==> config.mk <==
export PLATFORM = ihp-sg13g2
export DESIGN_NAME = mem_arbiter_flat
export DESIGN_NICKNAME = d
export VERILOG_FILES = /design/src/rtl/mem_arbiter_if.sv /design/src/rtl/mem_arbiter.sv /design/src/flat_wrapper.sv
export SDC_FILE = /design/constraint.sdc
export NUM_CORES = 1
export LEC_CHECK = 0
export BUFFER_PORTS_ARGS = -buffer_cell sg13g2_buf_2
export CAP_MARGIN = 20
export CORE_AREA = 18 18 193 196
export DETAILED_ROUTE_END_ITERATION = 8
export DIE_AREA = 0 0 211 214
export PLACE_DENSITY = 0.77
export SYNTH_ARGS = -nofsm -noshare
export SYNTH_HDL_FRONTEND = slang
export SYNTH_SLANG_ARGS = --single-unit
==> constraint.sdc <==
create_clock -name i_clk -period 2.42 [get_ports i_clk]
set_input_delay 0.484 -clock i_clk [delete_from_list [all_inputs] [get_ports i_clk]]
set_output_delay 0.484 -clock i_clk [all_outputs]
set_load 0.05 [all_outputs]
==> src/rtl/mem_arbiter_if.sv <==
// -----------------------------------------------------------------------------
// mem_arbiter_if
// Bundles every bus signal around the memory arbiter: the CPU instruction-fetch
// port, the CPU data port and the shared external memory port.
//
// Signal summary (names as seen from the arbiter):
//   Fetch port : i_rd_i, i_addr_i        -> o_data_in_i, o_valid_i
//   Data port  : i_rd_d, i_wr_d[3:0], i_addr_d, i_data_wr_d
//                                        -> o_data_rd_d, o_valid_d
//   Status     : o_err (qualifies o_valid_i / o_valid_d on a watchdog abort)
//   Memory     : o_mem_addr, o_mem_rd, o_mem_wr[3:0], o_mem_data_wr
//                                        <- i_mem_data_rd, i_mem_ack
//
// Modports:
//   slave  - the arbiter itself
//   master - the environment around it (CPU ports plus memory model)
// -----------------------------------------------------------------------------
interface mem_arbiter_if #(
  parameter int ADDR_WIDTH = 32
);
  localparam int DATA_W = 32;

  // Instruction-fetch port
  logic                  i_rd_i;
  logic [ADDR_WIDTH-1:0] i_addr_i;
  logic [DATA_W-1:0]     o_data_in_i;
  logic                  o_valid_i;

  // Data port
  logic                  i_rd_d;
  logic [3:0]            i_wr_d;
  logic [ADDR_WIDTH-1:0] i_addr_d;
  logic [DATA_W-1:0]     i_data_wr_d;
  logic [DATA_W-1:0]     o_data_rd_d;
  logic                  o_valid_d;

  // Abort status
  logic                  o_err;

  // Shared memory port
  logic [ADDR_WIDTH-1:0] o_mem_addr;
  logic                  o_mem_rd;
  logic [3:0]            o_mem_wr;
  logic [DATA_W-1:0]     o_mem_data_wr;
  logic [DATA_W-1:0]     i_mem_data_rd;
  logic                  i_mem_ack;

  modport slave (
    input  i_rd_i, i_addr_i,
    input  i_rd_d, i_wr_d, i_addr_d, i_data_wr_d,
    input  i_mem_data_rd, i_mem_ack,
    output o_data_in_i, o_valid_i,
    output o_data_rd_d, o_valid_d,
    output o_err,
    output o_mem_addr, o_mem_rd, o_mem_wr, o_mem_data_wr
  );

  modport master (
    output i_rd_i, i_addr_i,
    output i_rd_d, i_wr_d, i_addr_d, i_data_wr_d,
    output i_mem_data_rd, i_mem_ack,
    input  o_data_in_i, o_valid_i,
    input  o_data_rd_d, o_valid_d,
    input  o_err,
    input  o_mem_addr, o_mem_rd, o_mem_wr, o_mem_data_wr
  );
endinterface

==> src/rtl/mem_arbiter.sv <==
// -----------------------------------------------------------------------------
// mem_arbiter
// Shares one external memory port between the CPU instruction-fetch port and
// the CPU data port. One transaction is in flight at a time; when both ports
// request in the same IDLE cycle the port that was not granted last wins.
// Memory strobes, address and write data are registered at grant and held
// until the memory acknowledges; the owner then gets a one-cycle valid pulse
// with its read data. A watchdog aborts a transaction that is never
// acknowledged and flags the abort on o_err alongside the valid pulse.
//
// Parameters:
//   ADDR_WIDTH - width of all address buses
//   TIMEOUT    - busy cycles allowed before abort; 0 disables the watchdog
//
// Ports:
//   i_clk - clock, all logic on the rising edge
//   i_rst - synchronous active-high reset
//   bus   - mem_arbiter_if.slave carrying the fetch, data and memory ports
// -----------------------------------------------------------------------------
module mem_arbiter #(
  parameter int ADDR_WIDTH = 32,
  parameter int TIMEOUT    = 255
) (
  input  logic         i_clk,
  input  logic         i_rst,
  mem_arbiter_if.slave bus
);

  localparam int DATA_W = 32;
  localparam int CNT_W  = (TIMEOUT > 1) ? $clog2(TIMEOUT + 1) : 1;
  // The abort fires on the TIMEOUT-th busy cycle, i.e. when the counter
  // (cleared at grant, +1 per unacknowledged busy cycle) sits at TIMEOUT-1.
  localparam logic [CNT_W-1:0] CNT_LAST = CNT_W'(TIMEOUT - 1);
  localparam bit WDOG_EN = (TIMEOUT > 0);

  typedef enum logic [1:0] {
    S_IDLE   = 2'd0,
    S_BUSY_I = 2'd1,
    S_BUSY_D = 2'd2
  } state_t;

  typedef enum logic {
    GNT_I = 1'b0,
    GNT_D = 1'b1
  } grant_t;

  // Control state
  state_t             state_q, state_d;
  grant_t             last_q, last_d;
  logic [CNT_W-1:0]   cnt_q, cnt_d;

  // Memory-side registers
  logic [ADDR_WIDTH-1:0] mem_addr_q, mem_addr_d;
  logic                  mem_rd_q, mem_rd_d;
  logic [3:0]            mem_wr_q, mem_wr_d;
  logic [DATA_W-1:0]     mem_wdata_q, mem_wdata_d;

  // CPU-side registers
  logic [DATA_W-1:0]     fetch_data_q, fetch_data_d;
  logic                  fetch_vld_q, fetch_vld_d;
  logic [DATA_W-1:0]     dport_data_q, dport_data_d;
  logic                  dport_vld_q, dport_vld_d;
  logic                  err_q, err_d;

  logic req_i;
  logic req_d;
  logic d_is_wr;
  logic pick_d;
  logic wdog_hit;

  assign req_i   = bus.i_rd_i;
  assign d_is_wr = |bus.i_wr_d;
  assign req_d   = bus.i_rd_d | d_is_wr;

  // Data wins when it is the only requester, or on a tie when fetch went last.
  assign pick_d  = req_d & (~req_i | (last_q == GNT_I));

  assign wdog_hit = WDOG_EN && (cnt_q == CNT_LAST);

  // ---------------------------------------------------------------------------
  // Next-state and output logic
  // ---------------------------------------------------------------------------
  always_comb begin
    state_d      = state_q;
    last_d       = last_q;
    cnt_d        = cnt_q;
    mem_addr_d   = mem_addr_q;
    mem_rd_d     = mem_rd_q;
    mem_wr_d     = mem_wr_q;
    mem_wdata_d  = mem_wdata_q;
    fetch_data_d = fetch_data_q;
    dport_data_d = dport_data_q;
    fetch_vld_d  = 1'b0;
    dport_vld_d  = 1'b0;
    err_d        = 1'b0;

    case (state_q)
      S_IDLE: begin
        // i_mem_ack is deliberately ignored here: nothing is outstanding.
        if (pick_d) begin
          state_d     = S_BUSY_D;
          last_d      = GNT_D;
          cnt_d       = '0;
          mem_addr_d  = bus.i_addr_d;
          // Any byte enable makes it a write, even with i_rd_d also high.
          mem_rd_d    = ~d_is_wr;
          mem_wr_d    = bus.i_wr_d;
          mem_wdata_d = bus.i_data_wr_d;
        end else if (req_i) begin
          state_d     = S_BUSY_I;
          last_d      = GNT_I;
          cnt_d       = '0;
          mem_addr_d  = bus.i_addr_i;
          mem_rd_d    = 1'b1;
          mem_wr_d    = 4'b0000;
          mem_wdata_d = '0;
        end
      end

      S_BUSY_I, S_BUSY_D: begin
        // Ack takes priority over a watchdog expiry in the same cycle.
        if (bus.i_mem_ack || wdog_hit) begin
          state_d     = S_IDLE;
          mem_addr_d  = '0;
          mem_rd_d    = 1'b0;
          mem_wr_d    = 4'b0000;
          mem_wdata_d = '0;
          err_d       = ~bus.i_mem_ack;
          if (state_q == S_BUSY_I) begin
            fetch_vld_d  = 1'b1;
            fetch_data_d = bus.i_mem_ack ? bus.i_mem_data_rd : '0;
          end else begin
            dport_vld_d  = 1'b1;
            // Writes and aborted accesses return zero on the data port.
            dport_data_d = (bus.i_mem_ack && mem_rd_q) ? bus.i_mem_data_rd : '0;
          end
        end else begin
          cnt_d = cnt_q + 1'b1;
        end
      end

      default: begin
        state_d     = S_IDLE;
        mem_addr_d  = '0;
        mem_rd_d    = 1'b0;
        mem_wr_d    = 4'b0000;
        mem_wdata_d = '0;
      end
    endcase
  end

  // ---------------------------------------------------------------------------
  // State register
  // ---------------------------------------------------------------------------
  always_ff @(posedge i_clk) begin
    if (i_rst) begin
      state_q      <= S_IDLE;
      last_q       <= GNT_I;
      cnt_q        <= '0;
      mem_addr_q   <= '0;
      mem_rd_q     <= 1'b0;
      mem_wr_q     <= 4'b0000;
      mem_wdata_q  <= '0;
      fetch_data_q <= '0;
      fetch_vld_q  <= 1'b0;
      dport_data_q <= '0;
      dport_vld_q  <= 1'b0;
      err_q        <= 1'b0;
    end else begin
      state_q      <= state_d;
      last_q       <= last_d;
      cnt_q        <= cnt_d;
      mem_addr_q   <= mem_addr_d;
      mem_rd_q     <= mem_rd_d;
      mem_wr_q     <= mem_wr_d;
      mem_wdata_q  <= mem_wdata_d;
      fetch_data_q <= fetch_data_d;
      fetch_vld_q  <= fetch_vld_d;
      dport_data_q <= dport_data_d;
      dport_vld_q  <= dport_vld_d;
      err_q        <= err_d;
    end
  end

  assign bus.o_data_in_i   = fetch_data_q;
  assign bus.o_valid_i     = fetch_vld_q;
  assign bus.o_data_rd_d   = dport_data_q;
  assign bus.o_valid_d     = dport_vld_q;
  assign bus.o_err         = err_q;
  assign bus.o_mem_addr    = mem_addr_q;
  assign bus.o_mem_rd      = mem_rd_q;
  assign bus.o_mem_wr      = mem_wr_q;
  assign bus.o_mem_data_wr = mem_wdata_q;

endmodule

==> src/flat_wrapper.sv <==
// flat-port wrapper written by rule: the top's interface ports become plain ports
module mem_arbiter_flat 
#(
  parameter int ADDR_WIDTH = 32,
  parameter int TIMEOUT    = 255
)
  (i_clk, i_rst, bus_i_rd_i, bus_i_addr_i, bus_i_rd_d, bus_i_wr_d, bus_i_addr_d, bus_i_data_wr_d, bus_i_mem_data_rd, bus_i_mem_ack, bus_o_data_in_i, bus_o_valid_i, bus_o_data_rd_d, bus_o_valid_d, bus_o_err, bus_o_mem_addr, bus_o_mem_rd, bus_o_mem_wr, bus_o_mem_data_wr);
  mem_arbiter_if #(.ADDR_WIDTH(ADDR_WIDTH)) bus_i ();
  input  logic i_clk;
  input  logic i_rst;
  input wire logic [$bits(bus_i.i_rd_i)-1:0] bus_i_rd_i;
  input wire logic [$bits(bus_i.i_addr_i)-1:0] bus_i_addr_i;
  input wire logic [$bits(bus_i.i_rd_d)-1:0] bus_i_rd_d;
  input wire logic [$bits(bus_i.i_wr_d)-1:0] bus_i_wr_d;
  input wire logic [$bits(bus_i.i_addr_d)-1:0] bus_i_addr_d;
  input wire logic [$bits(bus_i.i_data_wr_d)-1:0] bus_i_data_wr_d;
  input wire logic [$bits(bus_i.i_mem_data_rd)-1:0] bus_i_mem_data_rd;
  input wire logic [$bits(bus_i.i_mem_ack)-1:0] bus_i_mem_ack;
  output wire logic [$bits(bus_i.o_data_in_i)-1:0] bus_o_data_in_i;
  output wire logic [$bits(bus_i.o_valid_i)-1:0] bus_o_valid_i;
  output wire logic [$bits(bus_i.o_data_rd_d)-1:0] bus_o_data_rd_d;
  output wire logic [$bits(bus_i.o_valid_d)-1:0] bus_o_valid_d;
  output wire logic [$bits(bus_i.o_err)-1:0] bus_o_err;
  output wire logic [$bits(bus_i.o_mem_addr)-1:0] bus_o_mem_addr;
  output wire logic [$bits(bus_i.o_mem_rd)-1:0] bus_o_mem_rd;
  output wire logic [$bits(bus_i.o_mem_wr)-1:0] bus_o_mem_wr;
  output wire logic [$bits(bus_i.o_mem_data_wr)-1:0] bus_o_mem_data_wr;
  assign bus_i.i_rd_i = bus_i_rd_i;
  assign bus_i.i_addr_i = bus_i_addr_i;
  assign bus_i.i_rd_d = bus_i_rd_d;
  assign bus_i.i_wr_d = bus_i_wr_d;
  assign bus_i.i_addr_d = bus_i_addr_d;
  assign bus_i.i_data_wr_d = bus_i_data_wr_d;
  assign bus_i.i_mem_data_rd = bus_i_mem_data_rd;
  assign bus_i.i_mem_ack = bus_i_mem_ack;
  assign bus_o_data_in_i = bus_i.o_data_in_i;
  assign bus_o_valid_i = bus_i.o_valid_i;
  assign bus_o_data_rd_d = bus_i.o_data_rd_d;
  assign bus_o_valid_d = bus_i.o_valid_d;
  assign bus_o_err = bus_i.o_err;
  assign bus_o_mem_addr = bus_i.o_mem_addr;
  assign bus_o_mem_rd = bus_i.o_mem_rd;
  assign bus_o_mem_wr = bus_i.o_mem_wr;
  assign bus_o_mem_data_wr = bus_i.o_mem_data_wr;
  mem_arbiter #(.ADDR_WIDTH(ADDR_WIDTH), .TIMEOUT(TIMEOUT)) u_core (.i_clk(i_clk), .i_rst(i_rst), .bus(bus_i));
endmodule
# ---- Word level (Yosys, flattened, before mapping)
# Cells that the tools add are included.
dict set report op_classes {
  add_sub_neg 1
  eq_ne 6
  mux 29
  bitwise_logic 10
  reduce_logical 13
}
# op n
set op_table {}
lappend op_table {{2-to-1 mux 32 bit} 7}
lappend op_table {{one-hot mux 32 bit (2 select lines)} 2}
lappend op_table {{2-to-1 mux 8 bit} 3}
lappend op_table {{one-hot mux 8 bit (2 select lines)} 1}
lappend op_table {{2-to-1 mux 4 bit} 3}
lappend op_table {{AND reduction 3 bit} 3}
lappend op_table {{adder 8 x 1 -> 8 bit (second input constant)} 1}
lappend op_table {{== test 8 bit (second input constant)} 1}
lappend op_table {{one-hot mux 4 bit (2 select lines)} 1}
lappend op_table {{2-to-1 mux 1 bit} 7}
lappend op_table {{inverter 1 bit} 7}
lappend op_table {{2-to-1 mux 2 bit} 3}
lappend op_table {{one-hot mux 2 bit (2 select lines)} 1}
lappend op_table {{AND reduction 2 bit} 2}
lappend op_table {{nonzero test 2 bit} 2}
lappend op_table {{OR reduction 4 bit} 1}
lappend op_table {{!= test 3 x 2 -> 1 bit (second input constant)} 1}
lappend op_table {{OR reduction 3 bit} 1}
lappend op_table {{== test 2 x 1 -> 1 bit (second input constant)} 1}
lappend op_table {{== test 2 bit (second input constant)} 1}
lappend op_table {{zero test 2 bit} 1}
lappend op_table {{!= test 2 x 1 -> 1 bit (second input constant)} 1}
lappend op_table {{!= test 2 bit (second input constant)} 1}
lappend op_table {{bitwise OR 1 bit} 2}
lappend op_table {{other kinds (5)} 5}
dict set report word_totals {
  ff_bits 147
  inputBits 137
}

# ---- Depth between registers and ports, before layout
# Gate-level depths: netlist of the first run.
dict set report logic_depth {
  word_depth 5
  depth_mapped 11
  mapped_depth_nobuf 5
}

# ---- Worst setup path before layout of the first run
# OpenSTA, ideal clock, no wires.
dict set report synth_timing {
  kind {input -> register}
  startpoint {in i_rst}
  endpoint {reg u_core.mem_wdata_q[21], in the netlist u_core.bus.o_mem_data_wr[21]}
  setup_ns 0.127
  t_arrival_ns 1.323
  path_slack_ns 0.970
  stages 9
  n_path_buf 4
  path_cell_list {buf_1 > nor3_1 > inv_1 > nor2_1 > buf_2 > buf_4 > buf_1 > nand2_1 > o21ai_1}
}
# element line
set synth_lines {}
lappend synth_lines {{start: declaration} flat_wrapper.sv:10} ;# input logic i_rst;
lappend synth_lines {{end signal: assignment} mem_arbiter.sv:176} ;# mem_wdata_q <= mem_wdata_d;
lappend synth_lines {{end: declaration} mem_arbiter.sv:56} ;# logic [DATA_W-1:0] mem_wdata_q, mem_wdata_d;

# ---- Worst setup path in the final report of the first run
dict set report layout_timing {
  startpoint {reg u_core.cnt_q[4]}
  endpoint {reg u_core.mem_wdata_q[23], in the netlist u_core.bus.o_mem_data_wr[23]}
}
dict set report layout_between {
  elab_chain_len 4
}
# element line
set layout_lines {}
lappend layout_lines {{start: declaration} mem_arbiter.sv:50} ;# logic [CNT_W-1:0] cnt_q, cnt_d;
lappend layout_lines {{start signal: assignment} mem_arbiter.sv:172} ;# cnt_q <= cnt_d;
lappend layout_lines {{== test 8 bit} mem_arbiter.sv:78} ;# assign wdog_hit = WDOG_EN && (cnt_q == CNT_LAST);
lappend layout_lines {{logical OR 1 bit} mem_arbiter.sv:122} ;# if (bus.i_mem_ack || wdog_hit) begin
lappend layout_lines {{!= test 2 x 1 -> 1 bit (no line)} --}
lappend layout_lines {{AND reduction 2 bit (no line)} --}
# No other way between the ends.
# A chain may end at the register's enable or synchronous reset.

==> results, run 1 <==
- Ranked by total cell area, the synthesized netlist is headed by sg13g2_dfrbpq_1 60%, sg13g2_o21ai_1 8.3%, sg13g2_inv_1 5.0%.
- The number of standard cells after synthesis is 692.
- The number of maximum-capacitance constraint violations is 0.
- The initial utilization of the core area, before any placement, comes to between 30% and 40%.
- The largest area contributor in the synthesized netlist is sg13g2_dfrbpq_1.
- Counting I/O delays and the setup requirement, the final critical path takes between 1500 and 2000 ps.
- The critical path data arrival time is 2000 ps.
- Setup repair after global routing left no endpoint under its margin.
- The final layout net count is 1314.
- The finished cells cover 16900 um2.
- The number of tapcells is 0.
- Walking the worst path, the cells encountered are nand4_1, nor4_2, nor3_2, a21oi_2, buf_1, buf_1, o21ai_1.
- The worst path required time is 2660 ps.
- The overall routed net length is around 29 mm.
- The final hold violation count is 0.
- Among all stages on the critical path, the largest delay is contributed by sg13g2_nor4_2.
- After layout, the worst path uses ~73% of the clock period.
- The pre-CTS setup slack is about 510 ps.
- The weighted congestion reported at the end of routability-driven placement is about 0.62.
- In this run the core area contains 46 standard-cell rows.
- After detailed placement, the total cell area comes to roughly 15000 um2.
- Final hold analysis gives a worst-case slack of 279 ps.
- The distinct cell type count of the synthesized netlist is 30.
- The number of max-fanout violations in the final report is 1.
- The post-route total power is 6.97 mW.
- The remaining antenna violation count after routing is 0.
- The global-route wire length before repair is 44.3 mm.
- The maximum root-to-sink buffer count is 3.
- The top cell types in the final layout, fill and taps aside, are 275 x sg13g2_buf_2, 147 x sg13g2_dfrbpq_1, 147 x sg13g2_tiehi, 124 x sg13g2_inv_1, 110 x sg13g2_o21ai_1.
- The final-report setup violation count is 0.
- The worst slew margin relative to its limit is 79.8%.
- The type of the most critical hold path is in2reg.
- The via count of the first global-routing pass is around 6400.
- The growth of design area from synthesis to finish is 41.1%.
- Across the routed clock network, the largest skew measured is 5.20 ps.
- CTS placed an instance of sg13g2_buf_8 at the clock tree root.
- In the routed layout, each cell is associated on average with a via count of around 5.1.
- Among cell families on the critical path, the largest total delay comes from simple AND/OR/NAND/NOR gates.
- The static leakage power is about 950 nW.
- The critical path class is reg2reg.
- The largest vdd supply drop is between 4 and 5 mV.
- The flip-flop and latch count after synthesis is between 100 and 150.
- For the pin with the worst max-slew slack, the measured transition is 506 ps.
- The die height is approximately 210 um.
- Among all flip-flop cells after synthesis, the most frequent one is sg13g2_dfrbpq_1.
- The cell that appears most often on the critical path is sg13g2_buf_1.
- Entering global routing, the biggest net connects 17 pins.
- The critical path contains buffers and inverters numbering 2 combined.
- After clock tree synthesis, the clock-pin slew on the worst setup and hold paths is 30 ps.
- The number of ports placed on the die boundary is around 270.
- The type of element launching the critical path is a flip-flop.
- The final reports fail on max-fanout violations.
- TritonCTS built the clock tree.
- The library cell used most frequently in the layout, excluding fill and tap cells, is sg13g2_buf_2.
- The count of cells resized by post-cts repair is 0.
- The region available for standard cell placement spans slightly above 30000 um2.
- The post-route setup TNS is 0 ps.
- The pre-antenna-repair detailed-routing pass consisted of 4 iterations.
- The maximum clock frequency is 0.568 GHz.
- The residual DRC count is 0.
- The worst path setup slack after routing is ~660 ps.
- A synthesized cell averages 17.3 um2.
- The number of port buffers is 272.
- The total number of H-tree levels is 5.
- The wire length per cell is 24.8 um.
- The flow ran to the end, but the final reports show violations.
- The number of buffers created by CTS is between 40 and 50.
- The total number of vias is about 6000.
- The power density over the cells is 412 nW/um2.
- After synthesis, the largest area contributor takes up 60.0% of total cell area.
- The global-route usage over all layers is 8.62%.
- The insertion delay to the later sink of the worst-skew pair is between 300 and 400 ps.
- The antenna diode count is 0.
- The area of the die is 45200 um2.
- The number of pins exceeding their max-slew limit in the final report is 0.
- The count of routing violations after the opening detailed-route iteration is 282.
- The number of sinks driven by the clock tree is about 150.
- The fraction of layout instances using a drive strength above 1 is between 20 and 30%.
- The detailed-placement wirelength estimate is 24.0 mm.
- Summed over all layers, the global routing overflow is 0.
- The horizontal die dimension is roughly 210 um.
- After synthesis, flip-flops and latches occupy between 60% and 70% of the total area.
- The synthesis warning total is 1.
- The initial antenna violation count is 0.
- After synthesis the cells add up to ~12000 um2.
- The number of setup buffers added after CTS is 0.
- The critical path's largest stage delay is 350 ps.
- The final design utilization is 55.7%.
- The number of placed instances, taps included, is 1126.
- The total of hold buffers inserted after clock tree synthesis is 0.
- The critical path endpoint category is a flip-flop.
- For this run, the number of standard cells in the final layout without fillers is 1188.
- The peak fanout along the critical path is 8.
## per-layer routing
| metal | track usage, % | routed length (um) | vias to the layer above |
|---|---|---|---|
| Metal1 | - | - | 3263 |
| Metal2 | 20.1 | 14700 | 2681 |
| Metal3 | 14.8 | 14200 | 120 |
| Metal4 | 0.189 | 604 | 0 |
| Metal5 | 0 | 0 | - |
## registers in the layout, indices dropped and copies added (netlist names), 2 cells and up
name,cells
u_core.state_q,2
u_core.bus.o_mem_data_wr,32
u_core.cnt_q,8
u_core.bus.o_data_in_i,32
u_core.bus.o_mem_wr,4
u_core.bus.o_data_rd_d,32
u_core.bus.o_mem_addr,32
## worst paths after layout
path / startpoint / cells past startpoint / end / slack [ps]
hold / removal: bus_i_data_wr_d[26] / 3 / u_core.bus.o_mem_data_wr[26] / 280
hold reg to reg: u_core.bus.o_data_in_i[27] / 2 / u_core.bus.o_data_in_i[27] / 290
setup / recovery: u_core.cnt_q[4] / 7 / u_core.bus.o_mem_data_wr[23] / 660
setup reg to reg: u_core.cnt_q[4] / 7 / u_core.bus.o_mem_data_wr[23] / 660
## kinds of logic after synthesis
| kind of cell | count (synthesis) | synth area share [%] |
|---|---|---|
| simple gates | 186 | 13.6 |
| mux | 2 | 0.303 |
| buf+inv | 168 | 11.0 |
| other cells | 1 | 0.0605 |
| compound gates | 188 | 14.9 |
| flops | 147 | 60.0 |
## worst register-to-register path, delay by kind of cell, from the launching register on
kind,cells,stage delay [ps]
AOI/OAI and AO/OA,2,310
buffers and inverters,2,400
DFF,1,220
and+or+nand+nor,3,710
## power by group
| group | switching (mW) | total, mW | internal [mW] |
|---|---|---|---|
| registers | 0.0478 | 3.50 | 3.45 |
| clock network | 0.845 | 2.82 | 1.97 |
| logic | 0.448 | 0.648 | 0.199 |
## layout make-up
| cell class | count | area (um2) |
|---|---|---|
| sequential | 147 | 7200 |
| clock inverter | 13 | 70.8 |
| fill | 1671 | 13500 |
| clock buffer | 49 | 1500 |
| multi-input combinational | 376 | 3460 |
| inverter | 111 | 604 |
| tie | 147 | 1070 |
| timing repair buffer | 345 | 3020 |
## synth_stat cells (9+ instances only)
| cell type | count |
|---|---|
| sg13g2_a21oi_1 | 36 |
| sg13g2_a22oi_1 | 39 |
| sg13g2_buf_1 | 32 |
| sg13g2_buf_2 | 9 |
| sg13g2_buf_8 | 9 |
| sg13g2_dfrbpq_1 | 147 |
| sg13g2_inv_1 | 111 |
| sg13g2_nand2_1 | 74 |
| sg13g2_nand3_1 | 34 |
| sg13g2_nand4_1 | 33 |
| sg13g2_nor2_1 | 13 |
| sg13g2_nor3_1 | 11 |
| sg13g2_o21ai_1 | 110 |
No activity file was read; power rests on OpenSTA's default activity.
==> run 2, diff against run 1 <==
- ABC_AREA: unset -> 1
- CORE_AREA: 18 18 193 196 -> 18 18 202 205
- DIE_AREA: 0 0 211 214 -> 0 0 220 223
- PLACE_DENSITY: 0.77 -> 0.76
- clock period: 2.42 -> 1.7 ns (I/O delays scaled with it)
==> results, run 2 <==
- The startpoint of the most critical register-to-register path is u_core.state_q[1].
- The sequential fraction of the synthesis area came to 54.1% (-6.0 points).
- The weighted congestion reported at the end of routability-driven placement is 0.599 (-2.9%).
- The die height is 223 um (+4.2%).
- The number of ports placed on the die boundary is 273 (unchanged).
- Ranked by instance count, the synthesized netlist is headed by 147 x sg13g2_dfrbpq_1, 137 x sg13g2_nor2_1, 132 x sg13g2_nand2_1.
- The residual DRC count is 0 (unchanged).
- The slew at the pin closest to its max-slew limit is 320 ps (-186 ps).
- The capture endpoint of the worst hold path is u_core.bus.o_mem_data_wr[4].
- The first-pass detailed-route iteration total is 5 (+1).
- The maximum clock frequency is 0.686 GHz (+21%).
- The largest net degree at the start of global routing is 17 (unchanged).
- The area of the die is 49100 um2 (+8.7%).
- The clock transition at the registers of the reported paths is 20 ps (about the same).
- The final design utilization was 54.7% (-1.0 points).
- TritonCTS built the clock tree.
- The global-route usage over all layers is 8.84% (+0.22 points).
- The largest vdd supply drop is 11.8 mV (+180%).
- The flip-flop and latch count after synthesis is 147 (unchanged).
- The global-route wire length before repair is 49.8 mm (+12%).
- The combinational share of power is 20.4% (+11 points).
- The number of port buffers is 272 (unchanged).
- The post-route setup TNS came to 0 ps (unchanged).
- The standard cell core area was 34000 um2 (+12%).
- The maximum root-to-sink buffer count was 3 (unchanged).
- The depth of the most critical reg-to-reg path is 7 (unchanged).
- The static leakage power is 1070 nW (+13%).
- The number of tapcells is 0 (unchanged).
- The final layout net count is 1514 (+15%).
- The type of element launching the critical path is a flip-flop.
- The total standard cell area after synthesis came to 13300 um2 (+11%).
- The cell count of the worst hold path is 3 (unchanged).
- The total number of H-tree levels is 5 (unchanged).
- The setup slack of the most critical reg-to-reg path is 240 ps (-420 ps).
- The maximum clock skew at final layout is 5.86 ps (+0.656 ps).
- The final-report setup violation count is 0 (unchanged).
- The synthesis warning total came to 1 (unchanged).
- The switching component of the power is 2.91 mW (+120%).
- The count of routing violations after the opening detailed-route iteration is 364 (+29%).
- The checks that failed: max-fanout violations.
- The most instantiated library cell after synthesis is sg13g2_dfrbpq_1.
- The share of power burned in registers is 45.4% (-4.9 points).
- The remaining antenna violation count after routing is 0 (unchanged).
- The number of standard cells after synthesis is 874 (+26%).
- The total number of vias is 7115 (+17%).
- The critical path data arrival time is 1690 ps (-310 ps).
- The critical path class is reg2reg.
- The count of standard-cell rows came to 49 (+6.5%).
- The area share of the leading cell type in the synthesized netlist was 54.1% (-6.0 points).
- After synthesis, the cell types taking the most area are sg13g2_dfrbpq_1 54%, sg13g2_a21oi_1 7.7%, sg13g2_nor2_1 7.5%.
- In this run the clock root is driven by a sg13g2_buf_8.
- The terminus of the critical flop-to-flop path is u_core.bus.o_mem_data_wr[22].
- The path class of the tightest hold or removal check is in2reg.
- The final hold violation count was 0 (unchanged).
- The final critical-path share of the clock period came to 85.7% (+13 points).
- The most used flip-flop cell after synthesis is sg13g2_dfrbpq_1.
- STA classifies the critical path endpoint as a flip-flop.
- The relative contribution of the clock network to total power is 34.2% (-6.3 points).
- The worst path required time is 1930 ps (-730 ps).
- The number of buffers created by CTS is 49 (unchanged).
- The starting density of the core came to 39.2% (-0.26 points).
- The insertion delay to the later sink of the worst-skew pair is 370 ps (about the same).
- The number of max-fanout violations in the final report was 1 (unchanged).
- The most common library cell in the layout ignoring fill and taps is sg13g2_buf_2.
- The switching fraction of total power is 24.7% (+5.4 points).
- The total of hold buffers inserted after clock tree synthesis is 0 (unchanged).
- The internal power component is 8.89 mW (+58%).
- The aggregate global routing overflow is 0 (unchanged).
- The run finished, with violations left.
- The average cell area after synthesis is 15.2 um2 (-12%).
- The worst slew margin relative to its limit is 87.2% (+7.4 points).
- Leaving out fill and tap cells, the most frequent cells in the layout are 281 x sg13g2_buf_2, 147 x sg13g2_dfrbpq_1, 147 x sg13g2_tiehi, 137 x sg13g2_nor2_1, 132 x sg13g2_nand2_1.
- The number of sinks driven by the clock tree is 147 (unchanged).
- The peak fanout along the critical path is 7 (-1).
- The initial antenna violation count is 0 (unchanged).
- The wire length per cell is 23.6 um (-4.8%).
- The post-CTS setup buffer count is 0 (unchanged).
- The time the worst path needs with I/O delays and setup came to 1460 ps (-303 ps).
- The growth of design area from synthesis to finish is 39.5%.
- sg13g2_dfrbpq_1 takes more of the synthesized area than any other cell.
- The detailed-placement wirelength estimate came to 26.6 mm (+11%).
- The antenna diode count came to 0 (unchanged).
- The number of maximum-capacitance constraint violations came to 0 (unchanged).
- Setup repair after global routing left no endpoint under its margin.
- The number of pins exceeding their max-slew limit in the final report is 0 (unchanged).
- The post-route total power is 11.8 mW (+69%).
- The count of cells resized by post-cts repair is 0 (unchanged).
- The distinct cell type count of the synthesized netlist came to 23 (-23%).
- The horizontal die dimension is 220 um (+4.3%).
- The worst hold path begins at bus_i_data_wr_d[4].
- The power density over the cells was 635 nW/um2 (+54%).
- The via count of the first global-routing pass was 7441 (+15%).
- The overall routed net length is 32.8 mm (+11%).
- The fraction of layout instances using a drive strength above 1 is 25.3% (-2.6 points).
- The mean number of vias per cell is 5.13 (+0.43%).
==> run 2: how the worst max path moves through the flow <==
| stage | start | endpoint | cells past startpoint | slack, ps |
|---|---|---|---|---|
| final | u_core.state_q[1] | u_core.bus.o_mem_data_wr[22] | 7 | 240 |
| after global routing | u_core.state_q[1] | u_core.bus.o_mem_addr[28] | 7 | 80 |
| after CTS | u_core.state_q[1] | u_core.bus.o_mem_data_wr[22] | 7 | 230 |
| after detailed placement | bus_i_wr_d[0] | u_core.bus.o_mem_addr[15] | 11 | 140 |
| after global placement | bus_i_wr_d[0] | u_core.bus.o_mem_addr[12] | 11 | 210 |
| after floorplan | bus_i_wr_d[0] | u_core.bus.o_mem_data_wr[0] | 10 | 500 |
==> run 2: through the flow <==
step | hold WS [ps] | area, um2 | cells | worst slack (ps)
3_3_place_gp | 287 | 17000 | 1326 | 206
6_report | 155 | 18600 | 1388 | 243
4_1_cts | 131 | 18600 | 1388 | 230
5_1_grt | 129 | 18600 | 1388 | 83.5
2_1_floorplan | 279 | 14400 | 1020 | 504
3_5_place_dp | 291 | 17000 | 1326 | 140
==> run 2: layout make-up <==
cell class,instances,area (um2)
fill,1933,15400
sequential,147,7200
multi-input combinational,616,5150
timing repair buffer,374,3360
clock buffer,49,1500
tie,147,1070
inverter,42,229
clock inverter,13,70.8
==> run 2: worst max-delay path, cell delays in order (launching register included) <==
cell	delay, ps
sg13g2_dfrbpq_1	190
sg13g2_nor2_1	230
sg13g2_nand3_1	360
sg13g2_buf_8	180
sg13g2_buf_8	80
sg13g2_buf_2	100
sg13g2_nand2b_1	100
sg13g2_a21oi_1	80
==> run 2: layer usage <==
| metal | share of wire, % | up-vias | wire (um) | global-route usage (%) |
|---|---|---|---|---|
| Metal1 | - | 3824 | - | - |
| Metal4 | 3.5 | 0 | 1150 | 0.219 |
| Metal2 | 52 | 3156 | 16900 | 21.8 |
| Metal5 | 0 | - | 0 | 0 |
| Metal3 | 45 | 135 | 14700 | 14.2 |
==> run 2: power by group through the flow <==
stage | clock network (mW) | logic, mW | registers, mW
2_1_floorplan | 0 | 1.15 | 5.90
5_1_grt | 4.25 | 2.62 | 5.39
3_3_place_gp | 0 | 2.36 | 5.39
6_report | 4.03 | 2.41 | 5.36
3_5_place_dp | 0 | 2.40 | 5.40
4_1_cts | 4.08 | 2.41 | 5.36
==> run 2: cells by family (layout without fill, tap and decap cells) <==
kind of cell              count (synthesis)  in the layout  share of synthesized area [%]
DFF                                     147            147                           54.1
AOI/OAI and AO/OA                       143            143                           9.74
xor gates and xnor gates                  1              1                          0.109
and+or+nand+nor                         472            472                           28.8
buffers and inverters                   110            478                           7.21
other                                     1            147                         0.0545
==> run 3, diff against run 2 <==
- BUFFER_PORTS_ARGS: -buffer_cell sg13g2_buf_2 -> -buffer_cell sg13g2_buf_1
==> results, run 3 (synthesized netlist as in run 2, its figures left out) <==
- The share of power burned in registers was 46.2% (+0.8 points).
- The post-route setup TNS was 0 ps (unchanged).
- The total of hold buffers inserted after clock tree synthesis came to 0 (unchanged).
- The clock transition at the registers of the reported paths is 30 ps (about the same).
- The number of buffers created by CTS is 49 (unchanged).
- The uppermost layer routed is Metal4.
- The power density over the cells is 643 nW/um2 (+1.2%).
- The dominant delay contributor by cell family on the critical path is simple AND/OR/NAND/NOR gates.
- The count of cells resized by post-cts repair was 0 (unchanged).
- The final hold violation count was 0 (unchanged).
- The standard cell core area was 34000 um2 (unchanged).
- The checks that failed: max-fanout violations.
- The post-CTS setup buffer count is 0 (unchanged).
- The clock tree from TritonCTS is built.
- The cell count of the worst hold path is 3 (unchanged).
- The post-route Metal2 wirelength is 16.4 mm (-3.0%).
- The number of buffer and inverter stages on the critical path is 3 (unchanged).
- The critical path class is reg2reg.
- The antenna diode count was 0 (unchanged).
- The largest net degree at the start of global routing is 17 (unchanged).
- The maximum clock skew at final layout came to 19.5 ps (+13.6 ps).
- The total number of vias came to 7056 (-0.83%).
- The switching fraction of total power is 24.7% (+0.049 points).
- The total number of H-tree levels is 5 (unchanged).
- Setup repair after global routing left no endpoint under its margin.
- The worst path required time came to 1940 ps (about the same).
- The static leakage power is 1070 nW (+0.58%).
- The growth of design area from synthesis to finish is 35.1%.
- The number of cells on the critical path is 9 (+2).
- The overall routed net length came to 31.4 mm (-4.2%).
- The peak fanout along the critical path was 8 (+1).
- The maximum root-to-sink buffer count is 3 (unchanged).
- The post-route total power was 11.6 mW (-2.0%).
- The critical path's largest stage delay is 210 ps (-150 ps).
- The residual DRC count is 0 (unchanged).
- The initial antenna violation count is 0 (unchanged).
- The final-report setup violation count is 0 (unchanged).
- The via count of the first global-routing pass was 7323 (-1.6%).
- The switching component of the power is 2.86 mW (-1.8%).
- The number of port buffers is 272 (unchanged).
- The wire length per cell is 22.6 um (-4.2%).
- The worst setup path is captured at a flip-flop.
- The number of sinks driven by the clock tree was 147 (unchanged).
- The library cells used most frequently in the layout, excluding fill and tap cells, are 367 x sg13g2_buf_1, 147 x sg13g2_dfrbpq_1, 147 x sg13g2_tiehi, 137 x sg13g2_nor2_1, 132 x sg13g2_nand2_1.
- The depth of the most critical reg-to-reg path is 9 (+2).
- The number of ports placed on the die boundary came to 273 (unchanged).
- The detailed-placement wirelength estimate came to 26.0 mm (-2.4%).
- The worst slew margin relative to its limit came to 89.1% (+1.9 points).
- The number of max-fanout violations in the final report was 1 (unchanged).
- The fraction of layout instances using a drive strength above 1 is 4.97% (-20 points).
- The worst setup path is launched from a flip-flop.
- The run finished, with violations left.
- The global-route usage over all layers was 8.51% (-0.32 points).
- The mean number of vias per cell is 5.08 (-0.90%).
- The number of tapcells came to 0 (unchanged).
- The filler cell count is 2016 (+4.3%).
- The maximum clock frequency is 0.728 GHz (+6.1%).
- The final critical-path share of the clock period is 80.8% (-4.9 points).
- The most common library cell in the layout ignoring fill and taps is sg13g2_buf_1.
- The largest vdd supply drop is 9.41 mV (-20%).
- The first-pass detailed-route iteration total is 4 (-1).
- The remaining antenna violation count after routing is 0 (unchanged).
- The slew at the pin closest to its max-slew limit was 273 ps (-47.6 ps).
- The die height is 223 um (unchanged).
- The count of routing violations after the opening detailed-route iteration is 342 (-6.0%).
- The aggregate global routing overflow is 0 (unchanged).
- The internal power component is 8.71 mW (-2.0%).
- The count of standard-cell rows is 49 (unchanged).
- The global-route wire length before repair came to 48.3 mm (-2.9%).
- The number of pins exceeding their max-slew limit in the final report was 0 (unchanged).
- The critical path data arrival time is 1610 ps (-80 ps).
- Walking the worst path, the cells encountered are inv_1, nand2_1, nand2_2, nand3_1, nand2_2, buf_8, buf_1, nand2_1, a21oi_1.
- The combinational share of power is 19.0% (-1.4 points).
- The pre-CTS setup slack is 119 ps (-20.8 ps).
- The insertion delay to the later sink of the worst-skew pair is 380 ps (about the same).
- The final layout net count was 1515 (+0.066%).
- The horizontal die dimension is 220 um (unchanged).
- In this run the clock root is driven by a sg13g2_buf_8.
- The worst path setup slack after routing is 327 ps (+83.6 ps).
- The tightest min-delay check is of the in2reg type.
- The starting density of the core is 39.2% (unchanged).
- The detailed-routed wire length on Metal4 came to 910 um (-21%).
- The routed length on Metal3 is 14.1 mm (-4.2%).
- The weighted congestion reported at the end of routability-driven placement is 0.594 (-0.82%).
- The relative contribution of the clock network to total power is 34.7% (+0.5 points).
- The number of maximum-capacitance constraint violations is 0 (unchanged).
- Among all stages on the critical path, the largest delay is contributed by sg13g2_nand3_1.
- The area of the die is 49100 um2 (unchanged).
- The time the worst path needs with I/O delays and setup is 1370 ps (-83.6 ps).
-- run 3: cell types whose count changed in the layout (fill, tap and decap cells not counted), sizes merged --
cell and change:
buf +1
-- run 3: power groups by stage --
stage	Sequential [mW]	Combinational, mW	Clock (mW)
3_5_place_dp	5.40	2.20	0
4_1_cts	5.36	2.21	4.08
5_1_grt	5.39	2.42	4.25
2_1_floorplan	5.90	1.15	0
3_3_place_gp	5.39	2.17	0
6_report	5.35	2.20	4.02
-- run 3: metrics by stage --
stage | utilization [%] | std cells | instance area [um2] | hold WS, ps
after global placement | 48.3 | 1327 | 16400 | 286
after detailed placement | 48.3 | 1327 | 16400 | 289
final | 53.0 | 1389 | 18000 | 146
after global routing | 53.0 | 1389 | 18000 | 104
after floorplan | - | 1020 | 14400 | 279
after CTS | 53.0 | 1389 | 18000 | 126
-- run 3: final timing paths --
check / from / slack, ps / end
max: u_core.state_q[0] / 330 / u_core.bus.o_mem_data_wr[1]
min reg2reg: u_core.bus.o_mem_wr[2] / 300 / u_core.bus.o_mem_wr[2]
max reg2reg: u_core.state_q[0] / 330 / u_core.bus.o_mem_data_wr[1]
min: bus_i_data_wr_d[22] / 150 / u_core.bus.o_mem_data_wr[22]
-- run 3: routing by layer --
metal,vias up,GRT usage [%]
Metal1,3829,-
Metal2,3070,20.9
Metal3,157,13.9
Metal4,0,0.100
Metal5,-,0
-- run 3: final cells by class --
type	instances	area, um2	share of cell area (%)
Timing Repair Buffer	375	2770	15.4
Tie cell	147	1070	5.93
Clock inverter	13	70.8	0.393
Sequential cell	147	7200	40.0
Inverter	42	229	1.27
Clock buffer	49	1500	8.36
Multi-Input combinational cell	616	5150	28.6
-- run 3: worst min-delay path, delay by kind of cell --
family	cells	cell delay, ps
buffers and inverters	1	50
and+or+nand+nor	1	40
AOI/OAI and AO/OA	1	50
